===== config.mk =====
export PLATFORM = ihp-sg13g2
export DESIGN_NAME = exec_fsm_flat
export DESIGN_NICKNAME = d
export VERILOG_FILES = /design/src/rtl/cpu_pkg.sv /design/src/rtl/exec_fsm_if.sv /design/src/rtl/exec_fsm_br_target.sv /design/src/rtl/exec_fsm.sv /design/src/flat_wrapper.sv
export SDC_FILE = /design/constraint.sdc
export NUM_CORES = 1
export LEC_CHECK = 0
export ABC_CLOCK_PERIOD_IN_PS = 1600
export BUFFER_PORTS_ARGS = -buffer_cell sg13g2_buf_2
export CAP_MARGIN = 15
export CORE_ASPECT_RATIO = 1.2
export CORE_MARGIN = 18
export CORE_UTILIZATION = 52
export CTS_CLUSTER_DIAMETER = 120
export DETAILED_ROUTE_END_ITERATION = 10
export GPL_TIMING_DRIVEN = 0
export HOLD_SLACK_MARGIN = 0.05
export PLACE_DENSITY = 0.81
export REMOVE_ABC_BUFFERS = 1
export SETUP_SLACK_MARGIN = 0.5
export SYNTH_ARGS = -nofsm -noshare
export SYNTH_HDL_FRONTEND = slang
export SYNTH_SLANG_ARGS = --single-unit

===== constraint.sdc =====
create_clock -name clk -period 1.6 [get_ports clk]
set_input_delay 0 -clock clk [delete_from_list [all_inputs] [get_ports clk]]
set_output_delay 0 -clock clk [all_outputs]
set_load 0.005 [all_outputs]

===== src/rtl/cpu_pkg.sv =====
// Shared types for the execution sequencer: opcodes, FSM states, instruction field positions.
// The STEP state exists only when EXEC_FSM_STEP_EN is defined.
package cpu_pkg;

    localparam int PC_W    = 10;
    localparam int INSTR_W = 16;
    localparam int OPC_HI  = 15;
    localparam int OPC_LO  = 12;
    localparam int OFF_W   = 8;

    typedef enum logic [3:0] {
        OP_NOP  = 4'h0,
        OP_BR   = 4'h1,
        OP_BZ   = 4'h2,
        OP_HALT = 4'hF
    } opcode_t;

    typedef enum logic [3:0] {
        S_IDLE,
        S_FETCH,
        S_WAIT,
        S_DECODE,
        S_EXEC,
        S_EXWAIT,
        S_UPDATE,
`ifdef EXEC_FSM_STEP_EN
        S_STEP,
`endif
        S_HALT
    } exec_state_t;

    function automatic logic state_is_busy(exec_state_t s);
        return !((s == S_IDLE) || (s == S_HALT));
    endfunction

endpackage


===== src/rtl/exec_fsm_if.sv =====
// PC, instruction-memory and datapath handshake bundle between the sequencer and its neighbours.
// master = sequencer side, slave = environment (PC, imem, datapath) side.
interface exec_fsm_if #(
    parameter int PC_W    = 10,
    parameter int INSTR_W = 16
);
    logic [PC_W-1:0]    pc_curr;
    logic [PC_W-1:0]    pc_inc;
    logic               pc_we;
    logic [PC_W-1:0]    pc_next;
    logic               imem_req;
    logic [PC_W-1:0]    imem_addr;
    logic               imem_valid;
    logic [INSTR_W-1:0] imem_rdata;
    logic               ex_start;
    logic               ex_done;

    modport master (
        input  pc_curr, pc_inc, imem_valid, imem_rdata, ex_done,
        output pc_we, pc_next, imem_req, imem_addr, ex_start
    );

    modport slave (
        output pc_curr, pc_inc, imem_valid, imem_rdata, ex_done,
        input  pc_we, pc_next, imem_req, imem_addr, ex_start
    );
endinterface


===== src/rtl/exec_fsm_br_target.sv =====
// Relative branch target: pc + sign-extended offset, wrapping modulo 2^PC_W.
// Purely combinational so later relative-jump logic can reuse it.
module br_target #(
    parameter int PC_W  = 10,
    parameter int OFF_W = 8
) (
    input  logic [PC_W-1:0]  pc,
    input  logic [OFF_W-1:0] off,
    output logic [PC_W-1:0]  target
);
    logic [PC_W-1:0] off_ext;

    for (genvar gi = 0; gi < PC_W; gi++) begin : g_ext
        if (gi < OFF_W) begin : g_lo
            assign off_ext[gi] = off[gi];
        end else begin : g_hi
            assign off_ext[gi] = off[OFF_W-1];
        end
    end

    assign target = pc + off_ext;
endmodule


===== src/rtl/exec_fsm.sv =====
// Execution sequencer: fetch, decode control ops, dispatch data ops, commit the next PC.
// Optional single-step state enabled by defining EXEC_FSM_STEP_EN (adds the step input).
module exec_fsm #(
    parameter int PC_W    = 10,
    parameter int INSTR_W = 16
) (
    input  logic               clk,
    input  logic               rst,
    input  logic               start,
`ifdef EXEC_FSM_STEP_EN
    input  logic               step,
`endif
    input  logic               z_flag,
    output logic [INSTR_W-1:0] ir,
    output logic               busy,
    output logic               halted,
    exec_fsm_if.master         bus
);
    import cpu_pkg::*;

    exec_state_t        state_reg;
    logic [INSTR_W-1:0] ir_reg;
    logic               pc_we_reg;
    logic [PC_W-1:0]    pc_next_reg;
    logic               imem_req_reg;
    logic [PC_W-1:0]    imem_addr_reg;
    logic               ex_start_reg;
    logic               busy_reg;
    logic               halted_reg;
    logic [PC_W-1:0]    target;
    logic [3:0]         opc;

    assign opc = ir_reg[OPC_HI:OPC_LO];

    br_target #(.PC_W(PC_W), .OFF_W(OFF_W)) u_br_target (
        .pc     (bus.pc_curr),
        .off    (ir_reg[OFF_W-1:0]),
        .target (target)
    );

    // The PC register loads pc_next at the end of UPDATE, so the refetch address is taken
    // from pc_next rather than from the still-stale pc_curr.
    always_ff @(posedge clk or posedge rst) begin
        if (rst) begin
            state_reg     <= S_IDLE;
            ir_reg        <= '0;
            pc_we_reg     <= 1'b0;
            pc_next_reg   <= '0;
            imem_req_reg  <= 1'b0;
            imem_addr_reg <= '0;
            ex_start_reg  <= 1'b0;
            busy_reg      <= 1'b0;
            halted_reg    <= 1'b0;
        end else begin
            pc_we_reg    <= 1'b0;
            imem_req_reg <= 1'b0;
            ex_start_reg <= 1'b0;
            case (state_reg)
                S_IDLE: begin
                    if (start) begin
                        state_reg     <= S_FETCH;
                        imem_req_reg  <= 1'b1;
                        imem_addr_reg <= bus.pc_curr;
                        busy_reg      <= 1'b1;
                    end
                end
                S_FETCH: state_reg <= S_WAIT;
                S_WAIT: begin
                    if (bus.imem_valid) begin
                        ir_reg    <= bus.imem_rdata;
                        state_reg <= S_DECODE;
                    end
                end
                S_DECODE: begin
                    case (opc)
                        OP_NOP: begin
                            state_reg   <= S_UPDATE;
                            pc_we_reg   <= 1'b1;
                            pc_next_reg <= bus.pc_inc;
                        end
                        OP_BR: begin
                            state_reg   <= S_UPDATE;
                            pc_we_reg   <= 1'b1;
                            pc_next_reg <= target;
                        end
                        OP_BZ: begin
                            state_reg   <= S_UPDATE;
                            pc_we_reg   <= 1'b1;
                            pc_next_reg <= z_flag ? target : bus.pc_inc;
                        end
                        OP_HALT: begin
                            state_reg  <= S_HALT;
                            busy_reg   <= 1'b0;
                            halted_reg <= 1'b1;
                        end
                        default: begin
                            state_reg    <= S_EXEC;
                            ex_start_reg <= 1'b1;
                        end
                    endcase
                end
                S_EXEC: state_reg <= S_EXWAIT;
                S_EXWAIT: begin
                    if (bus.ex_done) begin
                        state_reg   <= S_UPDATE;
                        pc_we_reg   <= 1'b1;
                        pc_next_reg <= bus.pc_inc;
                    end
                end
                S_UPDATE: begin
`ifdef EXEC_FSM_STEP_EN
                    state_reg <= S_STEP;
`else
                    state_reg     <= S_FETCH;
                    imem_req_reg  <= 1'b1;
                    imem_addr_reg <= pc_next_reg;
`endif
                end
`ifdef EXEC_FSM_STEP_EN
                S_STEP: begin
                    if (step) begin
                        state_reg     <= S_FETCH;
                        imem_req_reg  <= 1'b1;
                        imem_addr_reg <= pc_next_reg;
                    end
                end
`endif
                S_HALT: state_reg <= S_HALT;
                default: begin
                    state_reg  <= S_IDLE;
                    busy_reg   <= 1'b0;
                    halted_reg <= 1'b0;
                end
            endcase
        end
    end

    assign ir            = ir_reg;
    assign busy          = busy_reg;
    assign halted        = halted_reg;
    assign bus.pc_we     = pc_we_reg;
    assign bus.pc_next   = pc_next_reg;
    assign bus.imem_req  = imem_req_reg;
    assign bus.imem_addr = imem_addr_reg;
    assign bus.ex_start  = ex_start_reg;
endmodule

===== src/flat_wrapper.sv =====
// flat-port wrapper written by rule: the top's interface ports become plain ports
module exec_fsm_flat import cpu_pkg::*;
#(
    parameter int PC_W    = 10,
    parameter int INSTR_W = 16
)
  (clk, rst, start, z_flag, ir, busy, halted, bus_pc_curr, bus_pc_inc, bus_imem_valid, bus_imem_rdata, bus_ex_done, bus_pc_we, bus_pc_next, bus_imem_req, bus_imem_addr, bus_ex_start);
  exec_fsm_if #(.PC_W(PC_W), .INSTR_W(INSTR_W)) bus_i ();
  input  logic clk;
  input  logic rst;
  input  logic start;
  input  logic z_flag;
  output logic [INSTR_W-1:0] ir;
  output logic busy;
  output logic halted;
  input wire logic [$bits(bus_i.pc_curr)-1:0] bus_pc_curr;
  input wire logic [$bits(bus_i.pc_inc)-1:0] bus_pc_inc;
  input wire logic [$bits(bus_i.imem_valid)-1:0] bus_imem_valid;
  input wire logic [$bits(bus_i.imem_rdata)-1:0] bus_imem_rdata;
  input wire logic [$bits(bus_i.ex_done)-1:0] bus_ex_done;
  output wire logic [$bits(bus_i.pc_we)-1:0] bus_pc_we;
  output wire logic [$bits(bus_i.pc_next)-1:0] bus_pc_next;
  output wire logic [$bits(bus_i.imem_req)-1:0] bus_imem_req;
  output wire logic [$bits(bus_i.imem_addr)-1:0] bus_imem_addr;
  output wire logic [$bits(bus_i.ex_start)-1:0] bus_ex_start;
  assign bus_i.pc_curr = bus_pc_curr;
  assign bus_i.pc_inc = bus_pc_inc;
  assign bus_i.imem_valid = bus_imem_valid;
  assign bus_i.imem_rdata = bus_imem_rdata;
  assign bus_i.ex_done = bus_ex_done;
  assign bus_pc_we = bus_i.pc_we;
  assign bus_pc_next = bus_i.pc_next;
  assign bus_imem_req = bus_i.imem_req;
  assign bus_imem_addr = bus_i.imem_addr;
  assign bus_ex_start = bus_i.ex_start;
  exec_fsm #(.PC_W(PC_W), .INSTR_W(INSTR_W)) u_core (.clk(clk), .rst(rst), .start(start), .z_flag(z_flag), .ir(ir), .busy(busy), .halted(halted), .bus(bus_i));
endmodule

==> impl_metrics.json, run 1 <==
{
  "cts_tree": "built",
  "rsz_0062_raised_after_global_routing": "true",
  "die-area_mm2": 0.01645,
  "antenna_violating_nets_post_route": 0,
  "detail_route.wirelength_um": 11090,
  "drive_above_1_share": 0.3341,
  "tapCellCount": 0,
  "io_buffer_count": 82,
  "floorplan.initialDensity": 0.5378,
  "worst_path_cell_chain": "a22oi_1 -> nor4_2 -> o21ai_1 -> buf_2 -> o21ai_1 -> nand4_1 -> mux2_1 -> nand3_1",
  "worstPathRequired_ns": 1.72,
  "syn_area_mm2": 0.004414,
  "fin_tns_setup_ns": 0,
  "cts.clk_slew.worst_paths_ns": 0.05,
  "post_synth_num_cell_types": 31,
  "drt_pass1_iterations": 4,
  "cts-root-to-sink-buffers": 2,
  "final_period_minus_worst_setup_slack_ns": 1.379,
  "gp_congestion": 0.5170,
  "io_pins": 83,
  "synth_compound_gate_area_share": 0.09944,
  "yosysWarnings": 1,
  "synth_xor_xnor_area_share": 0.04932,
  "worst_hold_slack_ns": 0.05788,
  "global_route.overflow_total": 0,
  "maxSlewViolCount": 0,
  "syn-instance-count": 249,
  "dp.final_hpwl_um": 7465,
  "placement.cell_area_mm2": 0.005245,
  "worst-endpoint-arrival_ns": 1.49,
  "fin_clk_skew_ns": 0.005296,
  "synth_top_flop_cell": "dfrbpq_1",
  "hold_class": "in2reg",
  "detailroute.via_count": 2412,
  "fanout_violations": 0,
  "crit_path_max_incr_delay_ns": 0.21,
  "antenna-diode-count": 0,
  "routedWlPerCell_um": 26.09,
  "flow.area_growth_from_synthesis_pct": 45.75,
  "grt_util_all_layers": 0.09229,
  "max_slew_margin": 0.8965,
  "layout.cell_area.non_filler_mm2": 0.006434,
  "grt_max_degree": 9,
  "detailedPlace.worstSlack_ns": -0.02344,
  "timing_worst_setup_path_type": "reg2reg",
  "period_share": 0.8618,
  "worstSetupStartpointType": "register",
  "die-width_um": 120.1,
  "maxCapViolCount": 0,
  "grt_pass1_vias": 2420,
  "synth_simple_gate_area_share": 0.1693,
  "critical_path.max_fanout": 7,
  "synth_seq_area_share": 0.4883,
  "fin_nets": 465,
  "most_common_cell_type_on_the_critical_path": "o21ai_1",
  "tightest_pin_transition_ns": 0.2595,
  "drc_errors": 0,
  "crit_slowest_cell": "dfrbpq_2",
  "die_h_um": 136.9,
  "setup_violations": 0,
  "maxClockFrequency_mhz": 725.3,
  "number_of_levels_in_the_clock_h_tree": 3,
  "cts-buffers-inserted": 9,
  "final-hold-violation-count": 0,
  "outcome": "finished clean",
  "power_leakage_uw": 0.1722,
  "muxShareOfSynthArea": 0.1566,
  "coreArea_mm2": 0.008208,
  "worst_skew_pair.late_latency_ns": 0.24,
  "mostFrequentLayoutCell": "buf_2",
  "clk_root_buffer_cell": "buf_4",
  "grt_antenna_before_repair": 0,
  "largest_register_ffs": 16,
  "synth.ff_latch_count": 44,
  "detail_route.iter0.violations": 195,
  "floorplan.rows": 26,
  "worst_setup_path_end_kind": "register",
  "drt-vias-per-instance": 5.675,
  "power-per-cell-area_mw_per_mm2": 822.5,
  "grt_pass1_wl_um": 16650,
  "synth.avg_cell_area_um2": 17.73,
  "clkSinkCount": 44,
  "fin_worst_setup_slack_ns": 0.2212,
  "main_combinational_cell_family_by_area_after_synthesis": "simple AND/OR/NAND/NOR gates",
  "mostFrequentLayoutCells": "91 x buf_2, 43 x buf_1, 37 x mux2_1, 37 x dfrbpq_1, 28 x dlygate4sd3_1",
  "power.ir.vdd_worst_v": 0.005989
}
[area by class of cell]
cell class,count,area [um^2]
timing repair buffer,175,1887
sequential,44,2168
clock buffer,9,130.6
multi-input combinational,182,2165
clock inverter,4,21.77
inverter,11,61.69
fill,321,1774
[timing repair]
| item | 4_1_cts | 5_1_grt |
|---|---|---|
| gates resized for setup | 48 | 16 |
| endpoints found under the setup margin | 33 | 32 |
| endpoints found under the hold margin | 28 | 0 |
| pin swaps | 18 | 14 |
| hold buffers | 28 | 0 |
| setup buffers | 26 | 13 |
[worst paths after layout]
kind                                 from                     to  slack (ns)  cells past startpoint
min reg2reg                 u_core.halted          u_core.halted        0.29                      1
max                          u_core.ir[1]  u_core.bus.pc_next[8]        0.22                      8
max in group asynchronous             rst  u_core.bus.pc_next[9]        0.97                      5
min in group asynchronous             rst    u_core.state_reg[2]        0.30                      4
min                        bus_imem_valid    u_core.state_reg[0]        0.06                      4
max reg2reg                  u_core.ir[1]  u_core.bus.pc_next[8]        0.22                      8
[Yosys cell counts (2+ instances only)]
library cell  instances  area share
a221oi_1              2      0.0066
nand3_1               6       0.012
nand3b_1              3      0.0086
a22oi_1               3      0.0074
nor2b_1              12       0.025
inv_1                10       0.012
xor2_1                3      0.0099
o21ai_1              15       0.031
buf_2                 4      0.0082
nand2_1              16       0.026
nand4_1               3      0.0074
dfrbpq_1             44        0.49
a21o_1                4       0.012
buf_1                 7       0.012
mux2_1               37        0.15
xnor2_1              12       0.039
nor3_1                6       0.012
nand2b_1              6       0.012
a21oi_1              21       0.043
nor2_1               24       0.039
[metal layers]
layer	vias to the layer above	wire (um)	part of all wire	track usage
Metal1	1250	-	-	-
Metal2	1102	6415	0.58	0.2494
Metal3	60	4167	0.38	0.1243
Metal4	0	504	0.045	0.008554
Metal5	-	0	0	0
[worst max-delay path, delay by kind of cell, from the launching register on]
family | cells | cell delay (ns)
AND/OR/NAND/NOR | 3 | 0.37
AO/OA/AOI/OAI | 3 | 0.36
flip-flops | 1 | 0.21
multiplexers | 1 | 0.17
buffers and inverters | 1 | 0.13
[report_power, final]
group	switching (uW)	total (uW)	internal, uW
Sequential	271	2510	2240
Clock	268	483	214
Combinational	984	2300	1320
Total	1520	5290	3770
[per-stage QoR]
step	power, uW	cells	util
2_1_floorplan	3504	237	-
3_3_place_gp	4133	319	0.6160
3_5_place_dp	4246	345	0.6390
4_1_cts	5092	412	0.7617
5_1_grt	5577	425	0.7838
6_report	5292	425	0.7838
[kinds of logic (layout without fill, tap and decap cells)]
family                    count (synthesis)  count (layout)
muxes                                    38              38
xor gates and xnor gates                 15              15
DFF                                      44              44
AOI/OAI and AO/OA                        45              45
buffers and inverters                    23             199
and+or+nand+nor                          84              84
(Power assumes the default switching activity.)
==> run 2, diff against run 1 <==
--- a/config.mk
+++ b/config.mk
@@ -20,4 +20,5 @@
 export SETUP_SLACK_MARGIN = 0.5
 export SYNTH_ARGS = -nofsm -noshare
 export SYNTH_HDL_FRONTEND = slang
+export SYNTH_HIERARCHICAL = 1
 export SYNTH_SLANG_ARGS = --single-unit
==> run 2 against run 1 <==
Compared with the run above: the flow now finishes with violations (setup timing); sequential power is essentially flat; clock-buffer cell count is the same; first-iteration DRC count grew 32%; routed wire length grew 2.8%; sequential share of layout area grew 0.62 points; largest power group unchanged; synthesized area shrank 0.29%; worst setup slack lost 0.24 ns; cell area shrank 1.7%; largest cell class unchanged; utilization shrank 1.3 points.
==> impl_metrics.json, run 2 <==
{
  "power_leakage_uw": 0.1790,
  "detailedPlace.worstSlack_ns": -0.03861,
  "synth_simple_gate_area_share": 0.1538,
  "worstSetupStartpointType": "register",
  "mostFrequentLayoutCell": "buf_2",
  "drt-vias-per-instance": 5.986,
  "coreArea_mm2": 0.008208,
  "max_slew_margin": 0.8882,
  "dp.final_hpwl_um": 7432,
  "synth.ff_latch_count": 44,
  "worst_setup_path_start": "u_core/ir[2]",
  "io_buffer_count": 82,
  "detail_route.wirelength_um": 11400,
  "tightest_pin_transition_ns": 0.2802,
  "synth_top_flop_cell": "dfrbpq_1",
  "multiInputGateArea_mm2": 0.002116,
  "synth.top_cells.by_count": "44 x dfrbpq_1, 31 x mux2_1, 27 x a21oi_1, 17 x nor2_1, 17 x nor2b_1",
  "synth.avg_cell_area_um2": 18.49,
  "rsz_0062_raised_after_global_routing": "true",
  "grt_pass1_wl_um": 16770,
  "synth_xor_xnor_area_share": 0.05276,
  "muxShareOfSynthArea": 0.1550,
  "grt_util_all_layers": 0.09478,
  "largest_register_ffs": 16,
  "final-hold-violation-count": 0,
  "syn_area_mm2": 0.004402,
  "worst_path_cell_chain": "buf_1 -> or2_2 -> and2_1 -> a221oi_1 -> a21oi_1 -> o21ai_1 -> mux2_1 -> xor2_1 -> mux2_1 -> mux2_1",
  "failed_checks": "setup timing",
  "routedWlPerCell_um": 27.34,
  "fanout_violations": 0,
  "antenna_violating_nets_post_route": 0,
  "fill_cell_count": 320,
  "flow.area_growth_from_synthesis_pct": 43.65,
  "synth_seq_area_share": 0.4897,
  "mostFrequentLayoutCells": "89 x buf_2, 46 x buf_1, 36 x dfrbpq_1",
  "synth.top_cells.by_area": "dfrbpq_1 49%, mux2_1 13%, a21oi_1 5.6%",
  "crit_path_max_incr_delay_ns": 0.21,
  "antenna-diode-count": 0,
  "grt_max_degree": 9,
  "drt_pass1_iterations": 4,
  "crit_end": "u_core/bus.pc_next[8]",
  "maxCapViolCount": 0,
  "drc_errors": 0,
  "die-area_mm2": 0.01641,
  "number_of_levels_in_the_clock_h_tree": 3,
  "cts-buffers-inserted": 9,
  "cts.clk_slew.worst_paths_ns": 0.04,
  "worst_setup_path_end_kind": "register",
  "floorplan.initialDensity": 0.5363,
  "maxSlewViolCount": 0,
  "final-seq-area_mm2": 0.002170,
  "gp_congestion": 0.5240,
  "worst-endpoint-arrival_ns": 1.73,
  "grt_pass1_vias": 2402,
  "overall_power_of_the_completed_layout_uw": 5329,
  "worst_path_dominant_cell_family": "multiplexers",
  "cts_tree": "built",
  "setup_violations": 1,
  "syn-instance-count": 238,
  "worst_reg2reg_path_depth": 10,
  "clkSinkCount": 44,
  "maxClockFrequency_mhz": 619.1,
  "tapCellCount": 0,
  "worst_skew_pair.late_latency_ns": 0.23,
  "fin_nets": 457,
  "hold_class": "in2reg",
  "die-width_um": 120.0,
  "grt_antenna_before_repair": 0,
  "die_h_um": 136.8,
  "io_pins": 83,
  "post-place-cells": 331,
  "period_share": 1.010,
  "synth_top_cell_area_share": 0.4897,
  "most_common_cell_type_on_the_critical_path": "mux2_1",
  "worstPathBufferInverterCount": 1,
  "clk_root_buffer_cell": "buf_4",
  "path_depth": 10,
  "main_combinational_cell_family_by_area_after_synthesis": "multiplexers",
  "critical_path.max_fanout": 3,
  "fin_clk_skew_ns": 0.007060,
  "netlist.top_cell.by_area": "dfrbpq_1",
  "timing_worst_setup_path_type": "reg2reg",
  "fin_worst_setup_slack_ns": -0.01520,
  "final_period_minus_worst_setup_slack_ns": 1.615,
  "yosysWarnings": 5,
  "power-per-cell-area_mw_per_mm2": 842.8,
  "critical_path.reg2reg.startpoint": "u_core/ir[2]",
  "outcome": "complete, but fails checks",
  "synth_compound_gate_area_share": 0.1133,
  "crit_slowest_cell": "a221oi_1",
  "cts-root-to-sink-buffers": 2,
  "worst_hold_slack_ns": 0.06719,
  "timing.rr.end": "u_core/bus.pc_next[8]",
  "detail_route.iter0.violations": 258,
  "post_synth_num_cell_types": 34,
  "drive_above_1_share": 0.3213,
  "global_route.overflow_total": 0,
  "detailroute.via_count": 2496,
  "finish.cell_count_without_fillers": 417,
  "floorplan.rows": 26,
  "worst-r2r-setup-slack_ns": -0.02,
  "yosys.cell_count.top_type": "dfrbpq_1",
  "power.ir.vdd_worst_v": 0.01110,
  "worstPathRequired_ns": 1.71
}
-- run 2: worst min-delay path by stage --
stage | cells past startpoint | slack (ns) | start | end
4_1_cts | 4 | 0.05 | bus_pc_curr[0] | u_core/bus.imem_addr[0]
3_3_place_gp | 2 | 0.19 | bus_imem_rdata[11] | u_core/ir[11]
5_1_grt | 4 | 0.06 | bus_pc_curr[1] | u_core/bus.imem_addr[1]
3_5_place_dp | 2 | 0.19 | bus_imem_rdata[14] | u_core/ir[14]
2_1_floorplan | 1 | 0.13 | bus_imem_rdata[10] | u_core/ir[10]
6_report | 4 | 0.07 | bus_pc_curr[8] | u_core/bus.imem_addr[8]
-- run 2: cell families (layout without fill, tap and decap cells) --
kind of cell,after synthesis,count (layout)
DFF,44,44
AOI/OAI and AO/OA,50,50
and+or+nand+nor,76,76
muxes,37,37
buffers and inverters,15,194
xor gates and xnor gates,16,16
-- run 2: final cells by class --
cell class                      count  share of cell area
Sequential cell                    44              0.3432
Multi-Input combinational cell    179              0.3346
Timing Repair Buffer              175              0.2927
Clock buffer                        9             0.02066
Inverter                            6            0.005452
Clock inverter                      4            0.003443
-- run 2: power breakdown --
| group | internal [uW] | switching, uW |
|---|---|---|
| Combinational | 1320 | 1020 |
| Sequential | 2240 | 278 |
| Clock | 214 | 253 |
-- run 2: stage by stage --
stage          area, um^2  setup TNS (ns)  utilization
4_1_cts              6158               0       0.7502
6_report             6323        -0.01520       0.7703
3_3_place_gp         5022        -0.02286       0.6118
5_1_grt              6323         -0.1861       0.7703
3_5_place_dp         5167        -0.03861       0.6295
2_1_floorplan        4278               0            -
-- run 2: worst reg2reg max path, delay by kind of cell (launching register included) --
kind                   cells  stage delay (ns)
AO/OA/AOI/OAI              3             0.43
multiplexers               3             0.44
buffers and inverters      1             0.09
AND/OR/NAND/NOR            2             0.25
flip-flops                 1             0.20
XOR/XNOR                   1             0.10
-- run 2: layer usage --
| layer | global-route usage | part of all wire | vias up | wire, um |
|---|---|---|---|---|
| Metal5 | 0 | 0.00018 | - | 2 |
| Metal4 | 0.009781 | 0.073 | 2 | 831 |
| Metal3 | 0.1223 | 0.36 | 121 | 4111 |
| Metal2 | 0.2679 | 0.57 | 1152 | 6456 |
| Metal1 | - | - | 1221 | - |
-- run 2: repair_timing --
action,4_1_cts,5_1_grt
hold buffers,30,1
endpoints found under the hold margin,30,1
setup endpoints to repair,31,36
setup buffers,31,11
pin swaps,13,6
gates resized for setup,28,17
==> run 3, diff against run 2 <==
--- a/config.mk
+++ b/config.mk
@@ -22,3 +22,4 @@
 export SYNTH_HDL_FRONTEND = slang
 export SYNTH_HIERARCHICAL = 1
 export SYNTH_SLANG_ARGS = --single-unit
+export TNS_END_PERCENT = 50
==> run 3 against run 2 <==
Compared with the run above: the flow now finishes without violations; clock-buffer cell count is the same; worst setup slack gained 0.039 ns; maximum frequency grew 2.5%; sequential share of layout area shrank 0.28 points; sequential power is essentially flat; via count shrank 0.64%; critical path type unchanged; critical endpoint unchanged; largest power group unchanged; highest routed layer unchanged.
==> impl_metrics.json, run 3 (synthesis gave the netlist of run 2 again) <==
{
  "outcome": "finished clean",
  "detail_route.iter0.violations": 249,
  "final_period_minus_worst_setup_slack_ns": 1.576,
  "worst-r2r-setup-slack_ns": 0.02,
  "worst_reg2reg_path_depth": 10,
  "max_slew_margin": 0.8984,
  "global_route.overflow_total": 0,
  "tightest_pin_transition_ns": 0.2547,
  "fill_cell_count": 317,
  "holdPathStages": 4,
  "floorplan.rows": 26,
  "gp_congestion": 0.5240,
  "antenna-diode-count": 0,
  "grt_antenna_before_repair": 0,
  "drt-vias-per-instance": 5.962,
  "hold_class": "in2reg",
  "largest_register_ffs": 16,
  "critical_path.max_fanout": 3,
  "rsz_0062_raised_after_global_routing": "true",
  "power-per-cell-area_mw_per_mm2": 839.6,
  "flow.area_growth_from_synthesis_pct": 44.85,
  "drt_pass1_iterations": 4,
  "routedWlPerCell_um": 27.46,
  "die_h_um": 136.8,
  "grt_util_all_layers": 0.09548,
  "mostFrequentLayoutCell": "buf_2",
  "cts-buffers-inserted": 9,
  "cts.clk_slew.worst_paths_ns": 0.05,
  "period_share": 0.9853,
  "postLayoutCoreUtil": 0.7767,
  "worst_setup_path_end_kind": "register",
  "setup_violations": 0,
  "worst_skew_pair.late_latency_ns": 0.23,
  "drc_errors": 0,
  "tapCellCount": 0,
  "power_leakage_uw": 0.1766,
  "worstSetupStartpointType": "register",
  "dp.final_hpwl_um": 7432,
  "io_pins": 83,
  "final-hold-violation-count": 0,
  "routed-wl-metal3_um": 4115,
  "post-place-cells": 331,
  "worst-endpoint-arrival_ns": 1.69,
  "io_buffer_count": 82,
  "clkSinkCount": 44,
  "cts_tree": "built",
  "worstPathRequired_ns": 1.71,
  "timing_worst_setup_path_type": "reg2reg",
  "detail_route.wirelength_um": 11420,
  "maxSlewViolCount": 0,
  "clk_root_buffer_cell": "buf_4",
  "antenna_violating_nets_post_route": 0,
  "number_of_levels_in_the_clock_h_tree": 3,
  "maxClockFrequency_mhz": 634.3,
  "floorplan.initialDensity": 0.5363,
  "mostFrequentLayoutCells": "89 x buf_2, 44 x buf_1, 36 x dfrbpq_1",
  "power.ir.vdd_worst_v": 0.01174,
  "grt_pass1_wl_um": 16890,
  "fin_worst_setup_slack_ns": 0.02356,
  "detailedPlace.worstSlack_ns": -0.03861,
  "die-area_mm2": 0.01641,
  "fin_nets": 456,
  "die-width_um": 120.0,
  "grt_pass1_vias": 2421,
  "finish.cell_count_without_fillers": 416,
  "fin_tns_setup_ns": 0,
  "detailroute.via_count": 2480,
  "maxCapViolCount": 0,
  "grt_max_degree": 9,
  "wl_metal2_um": 6141,
  "fanout_violations": 0,
  "coreArea_mm2": 0.008208,
  "overall_power_of_the_completed_layout_uw": 5353,
  "drive_above_1_share": 0.3245,
  "fin_clk_skew_ns": 0.005494,
  "metal4WireLength_um": 1140,
  "cts-root-to-sink-buffers": 2
}
[run 3: cell count changes in the layout (fill, tap and decap cells not counted)]
cell / before / now
buf_1: 46 / 44
buf_8: 8 / 7
buf_16: 0 / 2
[run 3: power breakdown]
group,total [uW],internal (uW),switching [uW]
Combinational,2380,1360,1020
Clock,464,214,250
Sequential,2510,2240,270
[run 3: per-layer routing]
layer,vias up,GRT usage,share of wire
Metal1,1222,-,-
Metal2,1110,0.2712,0.54
Metal3,145,0.1210,0.36
Metal4,3,0.01156,0.10
Metal5,-,0,0.0023
[run 3: repair_timing]
action	CTS	global route
pin swaps	13	7
gates resized for setup	27	22
setup buffers	31	10
hold buffers	30	1
setup endpoints to repair	31	36
gates cloned	0	0
hold endpoints to repair	30	1
[run 3: worst max-delay path, cell delays in order (launching register included)]
cell and delay (ns):
dfrbpq_2 0.19, buf_1 0.08, or2_2 0.14, and2_1 0.10
a221oi_1 0.19, a21oi_1 0.12, o21ai_1 0.09, mux2_1 0.20
xor2_1 0.10, mux2_1 0.12, mux2_1 0.12
[run 3: path summary, 6_finish.rpt]
path                                              start                      end
worst max register to register             u_core/ir[2]    u_core/bus.pc_next[8]
max in group asynchronous                           rst  u_core/bus.imem_addr[4]
worst max-delay path                       u_core/ir[2]    u_core/bus.pc_next[8]
worst min-delay path                     bus_pc_curr[8]  u_core/bus.imem_addr[8]
worst min register to register  u_core/bus.imem_addr[8]  u_core/bus.imem_addr[8]
min in group asynchronous                           rst            u_core/ir[15]
[run 3: cell type report]
type / count / area (um^2) / share of cell area
timing repair buffer: 174 / 1903 / 0.2985
inverter: 6 / 34.47 / 0.005407
multi-input combinational: 179 / 2116 / 0.3318
clock buffer: 9 / 130.6 / 0.02049
sequential: 44 / 2170 / 0.3404
clock inverter: 4 / 21.77 / 0.003415
[run 3: metrics by stage]
step | cell area, um^2 | hold slack [ns]
final | 6376 | 0.06731
after global routing | 6376 | 0.06370
after CTS | 6156 | 0.05010
after detailed placement | 5167 | 0.1897
after global placement | 5022 | 0.1876
after floorplan | 4278 | 0.1292
